$ cat config.mk
export PLATFORM = asap7
export DESIGN_NAME = dsp_speed_ctrl
export DESIGN_NICKNAME = d
export VERILOG_FILES = /design/src/rtl/dsp_pkg.sv /design/src/rtl/dsp_div.sv /design/src/rtl/dsp_speed_ctrl.sv
export SDC_FILE = /design/constraint.sdc
export NUM_CORES = 1
export LEC_CHECK = 0
export BUFFER_PORTS_ARGS = -buffer_cell BUFx2_ASAP7_75t_R
export CAP_MARGIN = 20
export CORE_MARGIN = 1
export CORE_UTILIZATION = 50
export CORNER = TC
export DETAILED_ROUTE_END_ITERATION = 10
export PLACE_DENSITY = 0.75
export REMOVE_ABC_BUFFERS = 1
export SLEW_MARGIN = 20
export SYNTH_ARGS = -nofsm -noshare
export SYNTH_HDL_FRONTEND = slang
export SYNTH_SLANG_ARGS = --single-unit
export TNS_END_PERCENT = 10
$ cat constraint.sdc
# times in ps, capacitances in fF
create_clock -name i_clk -period 421 [get_ports i_clk]
set_clock_uncertainty 10 [all_clocks]
set_input_delay 84.2 -clock i_clk [delete_from_list [all_inputs] [get_ports i_clk]]
set_output_delay 84.2 -clock i_clk [all_outputs]
set_load 2 [all_outputs]
$ cat src/rtl/dsp_pkg.sv
// Shared types and constants for the playback speed-control DSP stage.
package dsp_pkg;
  localparam int SAMPLE_W = 16;
  localparam int SPEED_W  = 3;
  localparam int DIV_LAT  = 20;

  typedef enum logic [2:0] {
    S_IDLE  = 3'd0,
    S_FETCH = 3'd1,
    S_WAIT  = 3'd2,
    S_OUT   = 3'd3,
    S_PAUSE = 3'd4
  } dsp_state_e;

  // Clamp a widened sum back into the signed sample range.
  function automatic logic signed [SAMPLE_W-1:0] sat_sample(input logic signed [SAMPLE_W+1:0] x);
    if (x > $signed({3'b000, {(SAMPLE_W-1){1'b1}}}))
      return {1'b0, {(SAMPLE_W-1){1'b1}}};
    else if (x < $signed({3'b111, {(SAMPLE_W-1){1'b0}}}))
      return {1'b1, {(SAMPLE_W-1){1'b0}}};
    else
      return x[SAMPLE_W-1:0];
  endfunction
endpackage

$ cat src/rtl/dsp_div.sv
// Sequential restoring divider: 20b signed dividend / 4b unsigned divisor,
// one quotient bit per cycle, truncating toward zero.
module dsp_div
  import dsp_pkg::*;
(
  input  logic               i_clk,
  input  logic               i_rst,
  input  logic               i_start,
  input  logic signed [19:0] i_dividend,
  input  logic [3:0]         i_divisor,
  output logic               o_busy,
  output logic               o_done,
  output logic signed [19:0] o_quot
);
  logic        r_busy, r_done, r_neg;
  logic [4:0]  r_cnt;
  logic [3:0]  r_rem, r_dvs;
  logic [19:0] r_q;
  logic [4:0]  w_shift, w_trial;

  assign w_shift = {r_rem, r_q[19]};
  assign w_trial = w_shift - {1'b0, r_dvs};

  always_ff @(posedge i_clk or negedge i_rst) begin
    if (!i_rst) begin
      r_busy <= 1'b0;
      r_done <= 1'b0;
      r_neg  <= 1'b0;
      r_cnt  <= '0;
      r_rem  <= '0;
      r_dvs  <= '0;
      r_q    <= '0;
    end else begin
      r_done <= 1'b0;
      if (i_start && !r_busy) begin
        r_busy <= 1'b1;
        r_neg  <= i_dividend[19];
        r_q    <= i_dividend[19] ? 20'(-i_dividend) : i_dividend;
        r_rem  <= '0;
        r_dvs  <= i_divisor;
        r_cnt  <= 5'(DIV_LAT);
      end else if (r_busy) begin
        // Negative trial (bit 4 set) means the divisor did not fit: restore.
        if (!w_trial[4]) begin
          r_rem <= w_trial[3:0];
          r_q   <= {r_q[18:0], 1'b1};
        end else begin
          r_rem <= w_shift[3:0];
          r_q   <= {r_q[18:0], 1'b0};
        end
        r_cnt <= r_cnt - 5'd1;
        if (r_cnt == 5'd1) begin
          r_busy <= 1'b0;
          r_done <= 1'b1;
        end
      end
    end
  end

  assign o_busy = r_busy;
  assign o_done = r_done;
  assign o_quot = r_neg ? 20'(-r_q) : r_q;
endmodule

$ cat src/rtl/dsp_speed_ctrl.sv
// Re-times SRAM samples to the DAC tick: fast mode decimates 1-of-N, slow mode
// stretches each sample over N ticks. DSP_LINEAR_INTERP_EN enables linear interpolation.
module dsp_speed_ctrl
  import dsp_pkg::*;
(
  input  logic                       i_clk,
  input  logic                       i_rst,
  input  logic                       i_play,
  input  logic                       i_stop,
  input  logic                       i_fast,
  input  logic [SPEED_W-1:0]         i_speed,
  output logic                       o_req,
  input  logic signed [SAMPLE_W-1:0] i_rdata,
  input  logic                       i_rvalid,
  input  logic                       i_end,
  input  logic                       i_dac_tick,
  output logic signed [SAMPLE_W-1:0] o_dac_data,
  output logic                       o_dac_valid,
  output logic                       o_done
);
  localparam logic [SPEED_W:0] N_ONE = (SPEED_W+1)'(1);

  dsp_state_e                 r_state, r_ret, w_nxt_wait;
  logic [SPEED_W:0]           r_n, r_fcnt, r_tcnt;
  logic                       r_fast, r_req, r_dac_valid, r_done;
  logic signed [SAMPLE_W-1:0] r_cur, r_dac_data, w_val;
  logic                       w_tick_acc, w_last_tick, w_grp_end, w_grp_start, w_more;

  assign w_tick_acc  = (r_state == S_OUT) && i_play && i_dac_tick && !i_stop;
  assign w_last_tick = r_fast || (r_n == N_ONE) || (r_tcnt + N_ONE == r_n);
  assign w_grp_end   = w_tick_acc && w_last_tick;
  assign w_grp_start = !i_stop && (((r_state == S_IDLE) && i_play) || w_grp_end);
  assign w_more      = r_fast && (r_fcnt + N_ONE < r_n);
  assign w_nxt_wait  = w_more ? S_FETCH : S_OUT;

`ifdef DSP_LINEAR_INTERP_EN
  logic signed [SAMPLE_W-1:0] r_prev;
  logic signed [19:0]         r_quot, w_quot, w_prod, w_diff20, w_k20;
  logic signed [SAMPLE_W:0]   w_diff;
  logic signed [SAMPLE_W+1:0] w_sum;
  logic                       r_qv, r_inflight, w_busy, w_done, w_go, w_interp;

  assign w_interp = !r_fast && (r_n != N_ONE);
  assign w_diff   = (SAMPLE_W+1)'(r_cur) - (SAMPLE_W+1)'(r_prev);
  assign w_diff20 = 20'(w_diff);
  assign w_k20    = 20'(r_tcnt + N_ONE);
  assign w_prod   = w_diff20 * w_k20;
  // Quotient for the next tick is launched once per tick slot, never alongside a tick.
  assign w_go     = (r_state == S_OUT) && w_interp && !r_qv && !r_inflight && !w_busy &&
                    !i_dac_tick && !i_stop;

  dsp_div u_div (
    .i_clk      (i_clk),
    .i_rst      (i_rst),
    .i_start    (w_go),
    .i_dividend (w_prod),
    .i_divisor  (r_n),
    .o_busy     (w_busy),
    .o_done     (w_done),
    .o_quot     (w_quot)
  );

  always_ff @(posedge i_clk or negedge i_rst) begin
    if (!i_rst) begin
      r_prev     <= '0;
      r_quot     <= '0;
      r_qv       <= 1'b0;
      r_inflight <= 1'b0;
    end else begin
      if (w_go) r_inflight <= 1'b1;
      if (w_done && r_inflight) begin
        r_quot     <= w_quot;
        r_qv       <= 1'b1;
        r_inflight <= 1'b0;
      end
      if (w_tick_acc) r_qv <= 1'b0;
      if (w_grp_end) r_prev <= r_cur;
      // A division left running across a stop completes with r_inflight low and is discarded.
      if (i_stop || ((r_state == S_IDLE) && i_play)) begin
        r_prev     <= '0;
        r_qv       <= 1'b0;
        r_inflight <= 1'b0;
      end
    end
  end

  assign w_sum = (SAMPLE_W+2)'(r_prev) + (SAMPLE_W+2)'(r_quot);
  assign w_val = w_interp ? sat_sample(w_sum) : r_cur;
`else
  assign w_val = r_cur;
`endif

  always_ff @(posedge i_clk or negedge i_rst) begin
    if (!i_rst) begin
      r_state     <= S_IDLE;
      r_ret       <= S_IDLE;
      r_n         <= N_ONE;
      r_fast      <= 1'b0;
      r_fcnt      <= '0;
      r_tcnt      <= '0;
      r_cur       <= '0;
      r_req       <= 1'b0;
      r_dac_data  <= '0;
      r_dac_valid <= 1'b0;
      r_done      <= 1'b0;
    end else begin
      r_req       <= 1'b0;
      r_dac_valid <= 1'b0;
      r_done      <= 1'b0;
      if (i_stop) begin
        r_state    <= S_IDLE;
        r_dac_data <= '0;
        r_fcnt     <= '0;
        r_tcnt     <= '0;
      end else begin
        unique case (r_state)
          S_IDLE: ;
          S_FETCH: begin
            if (!i_play) begin
              r_state <= S_PAUSE;
              r_ret   <= S_FETCH;
            end else begin
              r_req   <= 1'b1;
              r_state <= S_WAIT;
            end
          end
          // The outstanding request is always absorbed before honouring a pause.
          S_WAIT: begin
            if (i_rvalid) begin
              r_cur  <= i_rdata;
              r_fcnt <= r_fcnt + N_ONE;
              if (!i_play) begin
                r_state <= S_PAUSE;
                r_ret   <= w_nxt_wait;
              end else begin
                r_state <= w_nxt_wait;
              end
            end
          end
          S_OUT: begin
            if (!i_play) begin
              r_state <= S_PAUSE;
              r_ret   <= S_OUT;
            end else if (i_dac_tick) begin
              r_dac_data  <= w_val;
              r_dac_valid <= 1'b1;
              r_tcnt      <= r_tcnt + N_ONE;
              if (w_last_tick) begin
                r_fcnt <= '0;
                r_tcnt <= '0;
              end
            end
          end
          S_PAUSE: if (i_play) r_state <= r_ret;
          default: r_state <= S_IDLE;
        endcase
        if (w_grp_start) begin
          if (i_end) begin
            r_state <= S_IDLE;
            r_done  <= 1'b1;
          end else begin
            r_state <= S_FETCH;
            r_n     <= {1'b0, i_speed} + N_ONE;
            r_fast  <= i_fast;
          end
        end
      end
    end
  end

  assign o_req       = r_req;
  assign o_dac_data  = r_dac_data;
  assign o_dac_valid = r_dac_valid;
  assign o_done      = r_done;
endmodule

==> results of run 1 <==
logic make-up (layout without fill, tap and decap cells):
group,after synthesis,after routing,share of synthesized area [%]
and+or+nand+nor,79,79,18.13
buffers and inverters,51,96,7.202
other,1,53,0.1086
AOI/OAI and AO/OA,77,77,21.90
xor gates and xnor gates,7,7,2.787
DFF,53,53,49.87
Yosys cell counts, types with 2 or more instances:
cell / count
OR4x1: 4
AO32x1: 2
AOI21x1: 3
AND2x2: 5
AND3x1: 13
XOR2x2: 4
OA31x2: 3
BUFx2: 7
OR3x1: 6
AO22x1: 3
AND4x1: 6
BUFx6f: 3
OR2x2: 4
NAND2x1: 16
NOR2x1: 19
DFFASRHQNx1: 53
AND5x1: 2
BUFx3: 3
OA21x2: 13
XNOR2x2: 3
INVx1: 37
OR5x1: 2
OAI21x1: 2
OAI22x1: 16
AO21x1: 32
worst paths after layout:
kind	start	endpoint	slack [ps]
max	r_state[2]	r_cur[15]	77
min in group asynchronous	i_rst	r_cur[14]	38
max reg2reg	r_state[2]	r_cur[15]	77
max in group asynchronous	i_rst	o_dac_data[14]	262
min reg2reg	r_cur[15]	o_dac_data[15]	40
min	i_rdata[11]	r_cur[11]	22
area by class of cell:
class | instances | area (um^2)
Clock buffer | 5 | 0.3645
Clock inverter | 3 | 0.5249
Fill cell | 433 | 29.10
Inverter | 38 | 1.691
Multi-Input combinational cell | 163 | 17.25
Sequential cell | 53 | 20.09
Tap cell | 64 | 1.866
Tie cell | 53 | 2.318
Timing Repair Buffer | 50 | 3.776
registers in the layout, indices dropped and copies added, names as in the netlist, 2 cells and up:
name	count
o_dac_data	16
r_cur	16
r_fcnt	4
r_n	4
r_ret	2
r_state	3
r_tcnt	4
per-layer routing:
metal	track usage, %	routed length (um)	up-vias
M7	0	0	-
M6	0	0	0
M5	2.915	33	0
M3	14.21	347	161
M2	17.56	265	1508
M1	-	-	1049
M4	1.718	59	29
power breakdown:
| group | switching, mW | internal (mW) |
|---|---|---|
| Sequential | 0.0438 | 0.164 |
| Combinational | 0.0672 | 0.0813 |
| Clock | 0.0520 | 0.0173 |
per-stage QoR:
step | hold WS (ps) | setup WS (ps) | instances
2_1_floorplan | 45.83 | 42.09 | 307
3_3_place_gp | 47.37 | 89.26 | 421
3_5_place_dp | 47.50 | 89.15 | 421
4_1_cts | 21.48 | 82.85 | 429
5_1_grt | 17.96 | 67.32 | 429
6_report | 22.39 | 76.99 | 429
critical path: cells and delay by family, from the launching register on:
family          cells  cell delay [ps]
compound gates      1               18
buf+inv             1               44
flops               1              103
simple gates        4              139
==> impl_results.md, run 1 <==
* Synth area leaders: DFFASRHQNx1 50%, AO21x1 6.9%, OAI22x1 5.8%
* Min-Delay Path Class: in -> reg
* Slew HR at 45.41%
* Synth Instances at 268
* H-Tree Depth at 2
* Reg2reg path depth at 6
* Final Wtd Congestion at 0.5993
* Crit share post-route at 81.71%
* Global-route wire length before repair at 1190 um
* Tot Pwr at 425.1 uW
* Routed len/inst at 1.646 um
* CTS tree: done
* GR Util All Layers at 7.396%
* Drt first pass iters at 4
* Fmax at 2.907 GHz
* Clk slew on worst S/H paths at 54 ps
* Hold depth at 2
* RSZ-0062 raised after global routing: false
* Type of destination of the critical path: register
* Minimum clock period at 344.0 ps
* Clock latency on the worst-skew pair at 62 ps
* FP Rows at 32
* Post-route ant nets at 0
* Fin. Hold Viols at 0
* Fin. max-slew vios at 0
* Avg Inst Size Synth at 0.1503 um^2
* Vias in the first global route at 2592
* WS Path Type: reg -> reg
* Grt total ovfl at 0
* Utilization after layout at 62.20%
* CP max-delay cell: DFFASRHQNx1
* Layout area overhead at 18.85%
* Top cell type by total area after synthesis: DFFASRHQNx1
* Post-synth ARST share at 100.0%
* DR iter-0 viols at 87
* I/O Buffers at 45
* Worst EP required at 454 ps
* Most used DFF post-synth: DFFASRHQNx1
* Max IR drop VDD at 2.334 mV
* Number of clock sinks at 53
* Max incr delay on CP at 103 ps
* Crit-path max FO at 19
* DP Area at 46.99 um^2
* Synthesis-stage register bit count at 53
* Largest net degree at the start of global routing at 40
* Postcts setup bufs at 0
* Inserted Clock Buffers at 5
* Sequential share of the synthesized area at 49.87%
* Netlist cell types at 32
* Total wire length at 706 um
* Die Wd at 10.98 um
* Cell Area, Synth at 40.29 um^2
* Core area at 76.98 um^2
* Final instance area at 47.88 um^2
* Residual DRC at 0
* Die height at 10.98 um
* Crit-path cells: NAND2x1, OR3x1, NOR2x2, BUFx6f, NOR2x1, AO21x1
* # nets final at 391
* CP Launch Type: register
* Vias per cell at 6.403
* Initial Util at 52.33%
* CP Data Arrival Time at 377 ps
* Pwr Density at 8879 nW/um^2
* Leak Pwr at 31.37 nW
* Final setup viols at 0
* Top-level port count at 46
* Status: finished clean
* Number of diodes at 0
* Clock root cell: BUFx2
* Max_cap viols at 0
* Share of the synthesized area in the top cell type at 49.87%
* CTS resizes at 0
* Setup TNS at 0 ps
* Slew @ Worst Pin at 174.7 ps
* Share of cells above drive strength 1 at 25.75%
* Vias at 2747
* Syn. warnings at 1
* Hpwl dp at 521.6 um
* CTS Buffer Depth at 2
* Most used cells in the layout excluding fill and tap cells: 53 x DFFASRHQNx1, 53 x TIEHIx1, 50 x BUFx2
* Hold Buf Count CTS at 0
* Die ar. at 120.5 um^2
Note: power is estimated with default switching activity, not from simulation.
==> run 2: changes to the inputs <==
--- a/config.mk
+++ b/config.mk
@@ -5,13 +5,14 @@
 export SDC_FILE = /design/constraint.sdc
 export NUM_CORES = 1
 export LEC_CHECK = 0
+export ABC_AREA = 1
 export BUFFER_PORTS_ARGS = -buffer_cell BUFx2_ASAP7_75t_R
 export CAP_MARGIN = 20
 export CORE_MARGIN = 1
 export CORE_UTILIZATION = 50
 export CORNER = TC
 export DETAILED_ROUTE_END_ITERATION = 10
-export PLACE_DENSITY = 0.75
+export PLACE_DENSITY = 0.74
 export REMOVE_ABC_BUFFERS = 1
 export SLEW_MARGIN = 20
 export SYNTH_ARGS = -nofsm -noshare
==> constraint.sdc (replaced) <==
# times in ps, capacitances in fF
create_clock -name i_clk -period 351 [get_ports i_clk]
set_clock_uncertainty 10 [all_clocks]
set_input_delay 70.2 -clock i_clk [delete_from_list [all_inputs] [get_ports i_clk]]
set_output_delay 70.2 -clock i_clk [all_outputs]
set_load 2 [all_outputs]
==> run 2 against run 1 <==
Clock power rose by 11%. Total power increased by 24%. Core utilization is essentially flat. Sequential share of layout area shrank 2.2 points. Synthesized area rose by 5.1%. Cell area is 5.7% higher. First-iteration DRC count fell by 9.2%. Critical path type unchanged. Largest power group unchanged.
==> impl_results.md, run 2 <==
* Status: finished clean
* Die Wd at 11.20 um (+2.0%)
* H-Tree Depth at 2 (unchanged)
* Complex-gate fraction of the synthesized area at 19.77% (-2.1 points)
* Most used cells in the layout excluding fill and tap cells: 53 x DFFASRHQNx1, 53 x TIEHIx1, 51 x BUFx2
* Top cells by count, synth: 53 x DFFASRHQNx1, 50 x INVx1, 33 x NOR2x1, 24 x NAND2x1, 22 x AO21x1
* Minimum clock period at 337.2 ps (-6.774 ps)
* Vias at 2774 (+0.98%)
* Max incr delay on CP at 100 ps (-3 ps)
* DR iter-0 viols at 79 (-9.2%)
* CTS tree: done
* Simple-Gate Fraction of Synth Area at 20.98% (+2.8 points)
* Top-level port count at 46 (unchanged)
* Setup TNS at 0 ps (unchanged)
* Fin. Hold Viols at 0 (unchanged)
* Leak Pwr at 34.22 nW (+9.1%)
* Layout area overhead at 19.53%
* Total wire length at 713 um (+0.99%)
* Largest family of logic cells by synthesized area: simple AND/OR/NAND/NOR gates
* Syn. warnings at 1 (unchanged)
* Routed len/inst at 1.540 um (-6.4%)
* Crit-path max FO at 7 (-12)
* Die ar. at 125.4 um^2 (+4.1%)
* # nets final at 423 (+8.2%)
* Max IR drop VDD at 2.519 mV (+7.9%)
* Hpwl dp at 570.1 um (+9.3%)
* WS Path Type: reg -> reg
* CP Launch Type: register
* Synthesis-stage register bit count at 53 (unchanged)
* Adder-cell area share of the yosys netlist at 0.3100% (+0.31 points)
* Number of diodes at 0 (unchanged)
* Postcts setup bufs at 0 (unchanged)
* Vias in the first global route at 2734 (+5.5%)
* Fin. max-slew vios at 0 (unchanged)
* Share of the synthesized area in the top cell type at 47.47% (-2.4 points)
* Clock root cell: BUFx2
* Tot Pwr at 526.5 uW (+24%)
* Final Wtd Congestion at 0.5239 (-13%)
* Slew HR at 54.21% (+8.8 points)
* CP max-delay cell: DFFASRHQNx1
* Largest net degree at the start of global routing at 33 (-18%)
* Non-Filler Instances at 463 (+7.9%)
* Slew @ Worst Pin at 146.5 ps (-28.13 ps)
* Inserted Clock Buffers at 5 (unchanged)
* Most common cell in the netlist: DFFASRHQNx1
* Sequential share of the synthesized area at 47.47% (-2.4 points)
* GR Util All Layers at 7.438% (+0.042 points)
* Grt total ovfl at 0 (unchanged)
* Initial Util at 52.05% (-0.28 points)
* I/O Buffers at 45 (unchanged)
* Vias per cell at 5.991 (-6.4%)
* Crit-path cells: NOR2x2, NAND2x2, NAND3x1, NAND2x1, NOR2x1, AOI21x1, OAI21x1, NAND2x2, NAND2x1, OAI21x1
* Die height at 11.20 um (+2.0%)
* Max_cap viols at 0 (unchanged)
* Top cell type by total area after synthesis: DFFASRHQNx1
* RSZ-0062 raised after global routing: false
* Min-Delay Path Class: in -> reg
* Global-route wire length before repair at 1221 um (+2.6%)
* Post-route ant nets at 0 (unchanged)
* Type of destination of the critical path: register
* Worst EP required at 379 ps (-75 ps)
* CTS Buffer Depth at 2 (unchanged)
* Crit share post-route at 96.08% (+14 points)
* Utilization after layout at 62.22% (about the same)
* Dpl cells at 455 (+8.1%)
* Most used DFF post-synth: DFFASRHQNx1
* Synth area leaders: DFFASRHQNx1 47%, NOR2x1 6.8%, OAI22x1 6.2%
* Drt first pass iters at 3 (-1)
* Share of cells above drive strength 1 at 22.17% (-3.6 points)
* Residual DRC at 0 (unchanged)
* Clock latency on the worst-skew pair at 58 ps (-4 ps)
* Final instance area at 50.59 um^2 (+5.7%)
* Hold Buf Count CTS at 0 (unchanged)
* Clk slew on worst S/H paths at 48 ps (-6 ps)
* Fmax at 2.965 GHz (+2.0%)
* Final setup viols at 0 (unchanged)
* Netlist cell types at 31 (-3.1%)
* Pwr Density at 10410 nW/um^2 (+17%)
* Avg Inst Size Synth at 0.1455 um^2 (-3.2%)
* Post-synth ARST share at 100.0% (unchanged)
* DP Area at 49.98 um^2 (+6.4%)
* Cell Area, Synth at 42.33 um^2 (+5.1%)
* Synth Instances at 291 (+8.6%)
* FP Rows at 33 (+3.1%)
* Core area at 81.31 um^2 (+5.6%)
* CTS resizes at 0 (unchanged)
* Xor/xnor share of the synthesized area at 3.445% (+0.66 points)
* Number of clock sinks at 53 (unchanged)
* CP Data Arrival Time at 365 ps (-12 ps)
run 2: cell count changes after synthesis, sizes merged, moves of 10 or more:
cell / before / now
OAI21: 2 / 21
INV: 38 / 52
NOR2: 20 / 34
NAND2: 16 / 27
OA21: 13 / 2
AO21: 32 / 22
run 2: critical path, delay by kind of cell, from the launching register on:
family,cells,cell delay [ps]
AND/OR/NAND/NOR,7,145
AO/OA/AOI/OAI,3,59
flip-flops,1,100
run 2: metrics by stage:
stage	setup slack, ps	hold WS, ps
finish	13.77	12.81
floorplan	-21.77	33.53
CTS	15.79	11.53
detailed placement	20.50	46.75
global placement	24.45	45.63
global route	0.9135	7.989
run 2: kinds of logic after synthesis:
| kind of cell | count (synthesis) |
|---|---|
| and+or+nand+nor | 92 |
| adders and majority gates | 1 |
| other | 1 |
| xor gates and xnor gates | 9 |
| AOI/OAI and AO/OA | 73 |
| DFF | 53 |
| buffers and inverters | 62 |
run 2: area by class of cell:
| cell class | count | area (um^2) |
|---|---|---|
| clock inverters | 2 | 0.1750 |
| clock buffers | 6 | 0.4374 |
| multi-input cells | 175 | 18.84 |
| flip-flops and latches | 53 | 20.09 |
| well taps | 66 | 1.925 |
| fillers | 458 | 30.72 |
| repair buffers | 56 | 4.418 |
| inverters | 52 | 2.391 |
| tie cells | 53 | 2.318 |
run 2: metal layers:
layer  up-vias  track usage (%)  wire [um]
M7           -                0          0
M6           0                0          0
M5           0            1.989         29
M4          34            2.208         57
M3         130            15.24        349
M2        1519            16.89        276
M1        1091                -          -
run 2: report_power, final:
group	total (mW)	internal (mW)	switching (mW)
sequential	0.236	0.194	0.0421
combinational	0.214	0.0967	0.117
clock	0.0767	0.0206	0.0561
total	0.527	0.311	0.215
run 2: worst paths after layout:
check                                  from            end  slack (ps)  depth (start not counted)
worst max-delay path              r_tcnt[1]         r_n[1]          14                         10
worst min-delay path            i_rdata[15]      r_cur[15]          13                          2
worst max register to register    r_tcnt[1]         r_n[1]          14                         10
worst min register to register     r_cur[5]  o_dac_data[5]          41                          1
max in group asynchronous             i_rst      r_fcnt[2]         224                          2
min in group asynchronous             i_rst     r_state[1]          18                          1
==> run 3: changes to the inputs <==
--- a/config.mk
+++ b/config.mk
@@ -8,14 +8,18 @@
 export ABC_AREA = 1
 export BUFFER_PORTS_ARGS = -buffer_cell BUFx2_ASAP7_75t_R
 export CAP_MARGIN = 20
+export CELL_PAD_IN_SITES_DETAIL_PLACEMENT = 1
+export CELL_PAD_IN_SITES_GLOBAL_PLACEMENT = 1
 export CORE_MARGIN = 1
-export CORE_UTILIZATION = 50
+export CORE_UTILIZATION = 47
 export CORNER = TC
 export DETAILED_ROUTE_END_ITERATION = 10
-export PLACE_DENSITY = 0.74
+export PLACE_DENSITY = 0.84
 export REMOVE_ABC_BUFFERS = 1
 export SLEW_MARGIN = 20
 export SYNTH_ARGS = -nofsm -noshare
 export SYNTH_HDL_FRONTEND = slang
+export SYNTH_HIERARCHICAL = 1
+export SYNTH_MINIMUM_KEEP_SIZE = 0
 export SYNTH_SLANG_ARGS = --single-unit
 export TNS_END_PERCENT = 10
==> run 3 against run 2 <==
Global-route usage up 0.28 points. Final cell count up 1.3%. Combinational power up 2%. Synthesized cell count unchanged. Clock-buffer cell count fell by 1. Register-to-register slack improved by 4 ps. Critical path type unchanged.
==> impl_results.md, run 3 <==
* CTS tree: done
* Synthesis-stage register bit count at 53 (unchanged)
* GR Util All Layers at 7.716% (+0.28 points)
* Die ar. at 132.0 um^2 (+5.2%)
* Crit share post-route at 94.98% (-1.1 points)
* Crit path max-delay family: compound AO/OA/AOI/OAI gates
* CP bufs+invs at 2 (+2)
* Reg area at 20.09 um^2 (unchanged)
* Layout area overhead at 20.67%
* Inserted Clock Buffers at 5 (unchanged)
* Postcts setup bufs at 0 (unchanged)
* CP Launch Type: register
* Most used cells in the layout excluding fill and tap cells: 53 x DFFASRHQNx1, 53 x TIEHIx1, 50 x INVx1, 50 x BUFx2, 33 x NOR2x1
* Sequential share of the synthesized area at 47.47% (unchanged)
* DR iter-0 viols at 77 (-2.5%)
* CTS resizes at 0 (unchanged)
* Residual DRC at 0 (unchanged)
* Core area at 86.75 um^2 (+6.7%)
* Most used DFF post-synth: DFFASRHQNx1
* Routed len/inst at 1.672 um (+8.6%)
* Synth Instances at 291 (unchanged)
* Crit-path max FO at 5 (-2)
* Switch share at 41.90% (+1.0 points)
* Adder-cell area share of the yosys netlist at 0.3100% (unchanged)
* Max incr delay on CP at 77 ps (-23 ps)
* P_int at 312.7 uW (+0.45%)
* H-Tree Depth at 2 (unchanged)
* Clk slew on worst S/H paths at 53 ps (+5 ps)
* Status: finished clean
* Share of cells above drive strength 1 at 22.94% (+0.78 points)
* Vias in the first global route at 2942 (+7.6%)
* Share of the synthesized area in the top cell type at 47.47% (unchanged)
* Minimum clock period at 333.4 ps (-3.848 ps)
* Clock root cell: BUFx2
* Fmax at 3.000 GHz (+1.2%)
* Setup TNS at 0 ps (unchanged)
* Vias per cell at 6.096 (+1.7%)
* Post-route ant nets at 0 (unchanged)
* Initial Util at 48.79% (-3.3 points)
* Max IR drop VDD at 2.686 mV (+6.6%)
* Comb power frac at 40.6% (about the same)
* Top cell type by total area after synthesis: DFFASRHQNx1
* Grt total ovfl at 0 (unchanged)
* CTS Buffer Depth at 2 (unchanged)
* CP max-delay cell: DFFASRHQNx1
* Most common cell in the netlist: DFFASRHQNx1
* Hpwl dp at 611.6 um (+7.3%)
* I/O Buffers at 45 (unchanged)
* Worst Hold Slack at 6.644 ps (-6.168 ps)
* Fin. max-slew vios at 0 (unchanged)
* Top cells by count, synth: 53 x DFFASRHQNx1, 50 x INVx1, 33 x NOR2x1, 24 x NAND2x1, 22 x AO21x1
* Total wire length at 784 um (+10%)
* # nets final at 427 (+0.95%)
* Avg Inst Size Synth at 0.1455 um^2 (unchanged)
* Min-Delay Path Class: in -> async
* Area of the multi-input gates at 18.84 um^2 (unchanged)
* Tot Pwr at 538.2 uW (+2.2%)
* Post-synth ARST share at 100.0% (unchanged)
* Utilization after layout at 58.87% (-3.3 points)
* Number of diodes at 0 (unchanged)
* Die Wd at 11.49 um (+2.6%)
* Fillers at 644 (+41%)
* Worst EP required at 385 ps (+6 ps)
* Die height at 11.49 um (+2.6%)
* Final Wtd Congestion at 0.5261 (+0.42%)
* Final WS setup at 17.62 ps (+3.848 ps)
* Top-level port count at 46 (unchanged)
* Max_cap viols at 0 (unchanged)
* Number of clock sinks at 53 (unchanged)
* Global-route wire length before repair at 1361 um (+11%)
* Crit-path cells: BUFx6f, NOR3x1, NOR2x1, OAI21x1, NAND2x1, AOI21x1, OAI21x1, BUFx3, AO21x1, NAND2x1
* CP Data Arrival Time at 367 ps (+2 ps)
* Complex-gate fraction of the synthesized area at 19.77% (unchanged)
* Pwr Density at 10540 nW/um^2 (+1.3%)
* RSZ-0062 raised after global routing: false
* Synth area leaders: DFFASRHQNx1 47%, NOR2x1 6.8%, OAI22x1 6.2%
* Vias at 2859 (+3.1%)
* Clk pwr share at 15.7% (+1.1 points)
* Hold Buf Count CTS at 0 (unchanged)
* Setup WS pre-CTS at 9.283 ps (-11.22 ps)
* Clock latency on the worst-skew pair at 62 ps (+4 ps)
* Slew HR at 60.48% (+6.3 points)
* Largest family of logic cells by synthesized area: simple AND/OR/NAND/NOR gates
* Drt first pass iters at 2 (-1)
* Reg power frac at 43.7% (-1.1 points)
* Leak Pwr at 35.13 nW (+2.7%)
* Fin. Hold Viols at 0 (unchanged)
* NetSw at 225.5 uW (+4.8%)
* Xor/xnor share of the synthesized area at 3.445% (unchanged)
* WS Path Type: reg -> reg
* FP Rows at 34 (+3.0%)
* Netlist cell types at 31 (unchanged)
* Type of destination of the critical path: register
* Syn. warnings at 32 (+31)
* Simple-Gate Fraction of Synth Area at 20.98% (unchanged)
* Cell Area, Synth at 42.33 um^2 (unchanged)
* Final setup viols at 0 (unchanged)
* Slew @ Worst Pin at 126.4 ps (-20.09 ps)
* Largest net degree at the start of global routing at 35 (+6.1%)
==> run 3: cell counts after synthesis <==
No cell type changed its count.
==> run 3: final timing paths <==
kind,startpoint,endpoint,slack (ps),depth (start not counted)
max in group asynchronous,i_rst,o_dac_data[5],222,2
min in group i_clk,i_rdata[15],r_cur[15],7,2
hold / removal,i_rst,r_state[1],7,1
setup / recovery,r_tcnt[0],r_fast,18,10
hold reg to reg,r_cur[12],o_dac_data[12],42,1
setup reg to reg,r_tcnt[0],r_fast,18,10
==> run 3: power by group through the flow <==
stage          clock network [mW]  registers (mW)  logic (mW)
6_report                   0.0846           0.235       0.218
5_1_grt                    0.0910           0.239       0.232
4_1_cts                    0.0865           0.236       0.220
3_5_place_dp                    0           0.241       0.219
3_3_place_gp                    0           0.240       0.216
2_1_floorplan                   0           0.240       0.176
==> run 3: layout make-up <==
cell class	instances	share of cell area (%)
sequential	53	39.34
multi-input combinational	175	36.88
timing repair buffer	60	9.335
inverter	52	4.682
tie	53	4.539
tap	68	3.882
clock buffer	5	0.7137
clock inverter	3	0.6280
==> run 3: routing by layer <==
| metal | part of all wire (%) | track usage [%] | wire length (um) | up-vias |
|---|---|---|---|---|
| M7 | 0 | 0 | 0 | - |
| M6 | 0 | 0 | 0 | 0 |
| M5 | 4.6 | 2.519 | 36 | 0 |
| M4 | 6.5 | 1.924 | 51 | 36 |
| M3 | 52 | 16.00 | 404 | 140 |
| M2 | 37 | 17.27 | 292 | 1584 |
| M1 | - | - | - | 1099 |
==> run 3: cell families after synthesis <==
family          after synthesis
other cells                   1
simple gates                 92
xor+xnor                      9
flops                        53
fa+ha+maj                     1
compound gates               73
buf+inv                      62
==> run 3: stage by stage <==
stage | area, um^2 | std cells
floorplan | 43.64 | 333
global placement | 50.01 | 458
detailed placement | 50.01 | 458
CTS | 50.69 | 466
global route | 51.07 | 469
finish | 51.07 | 469
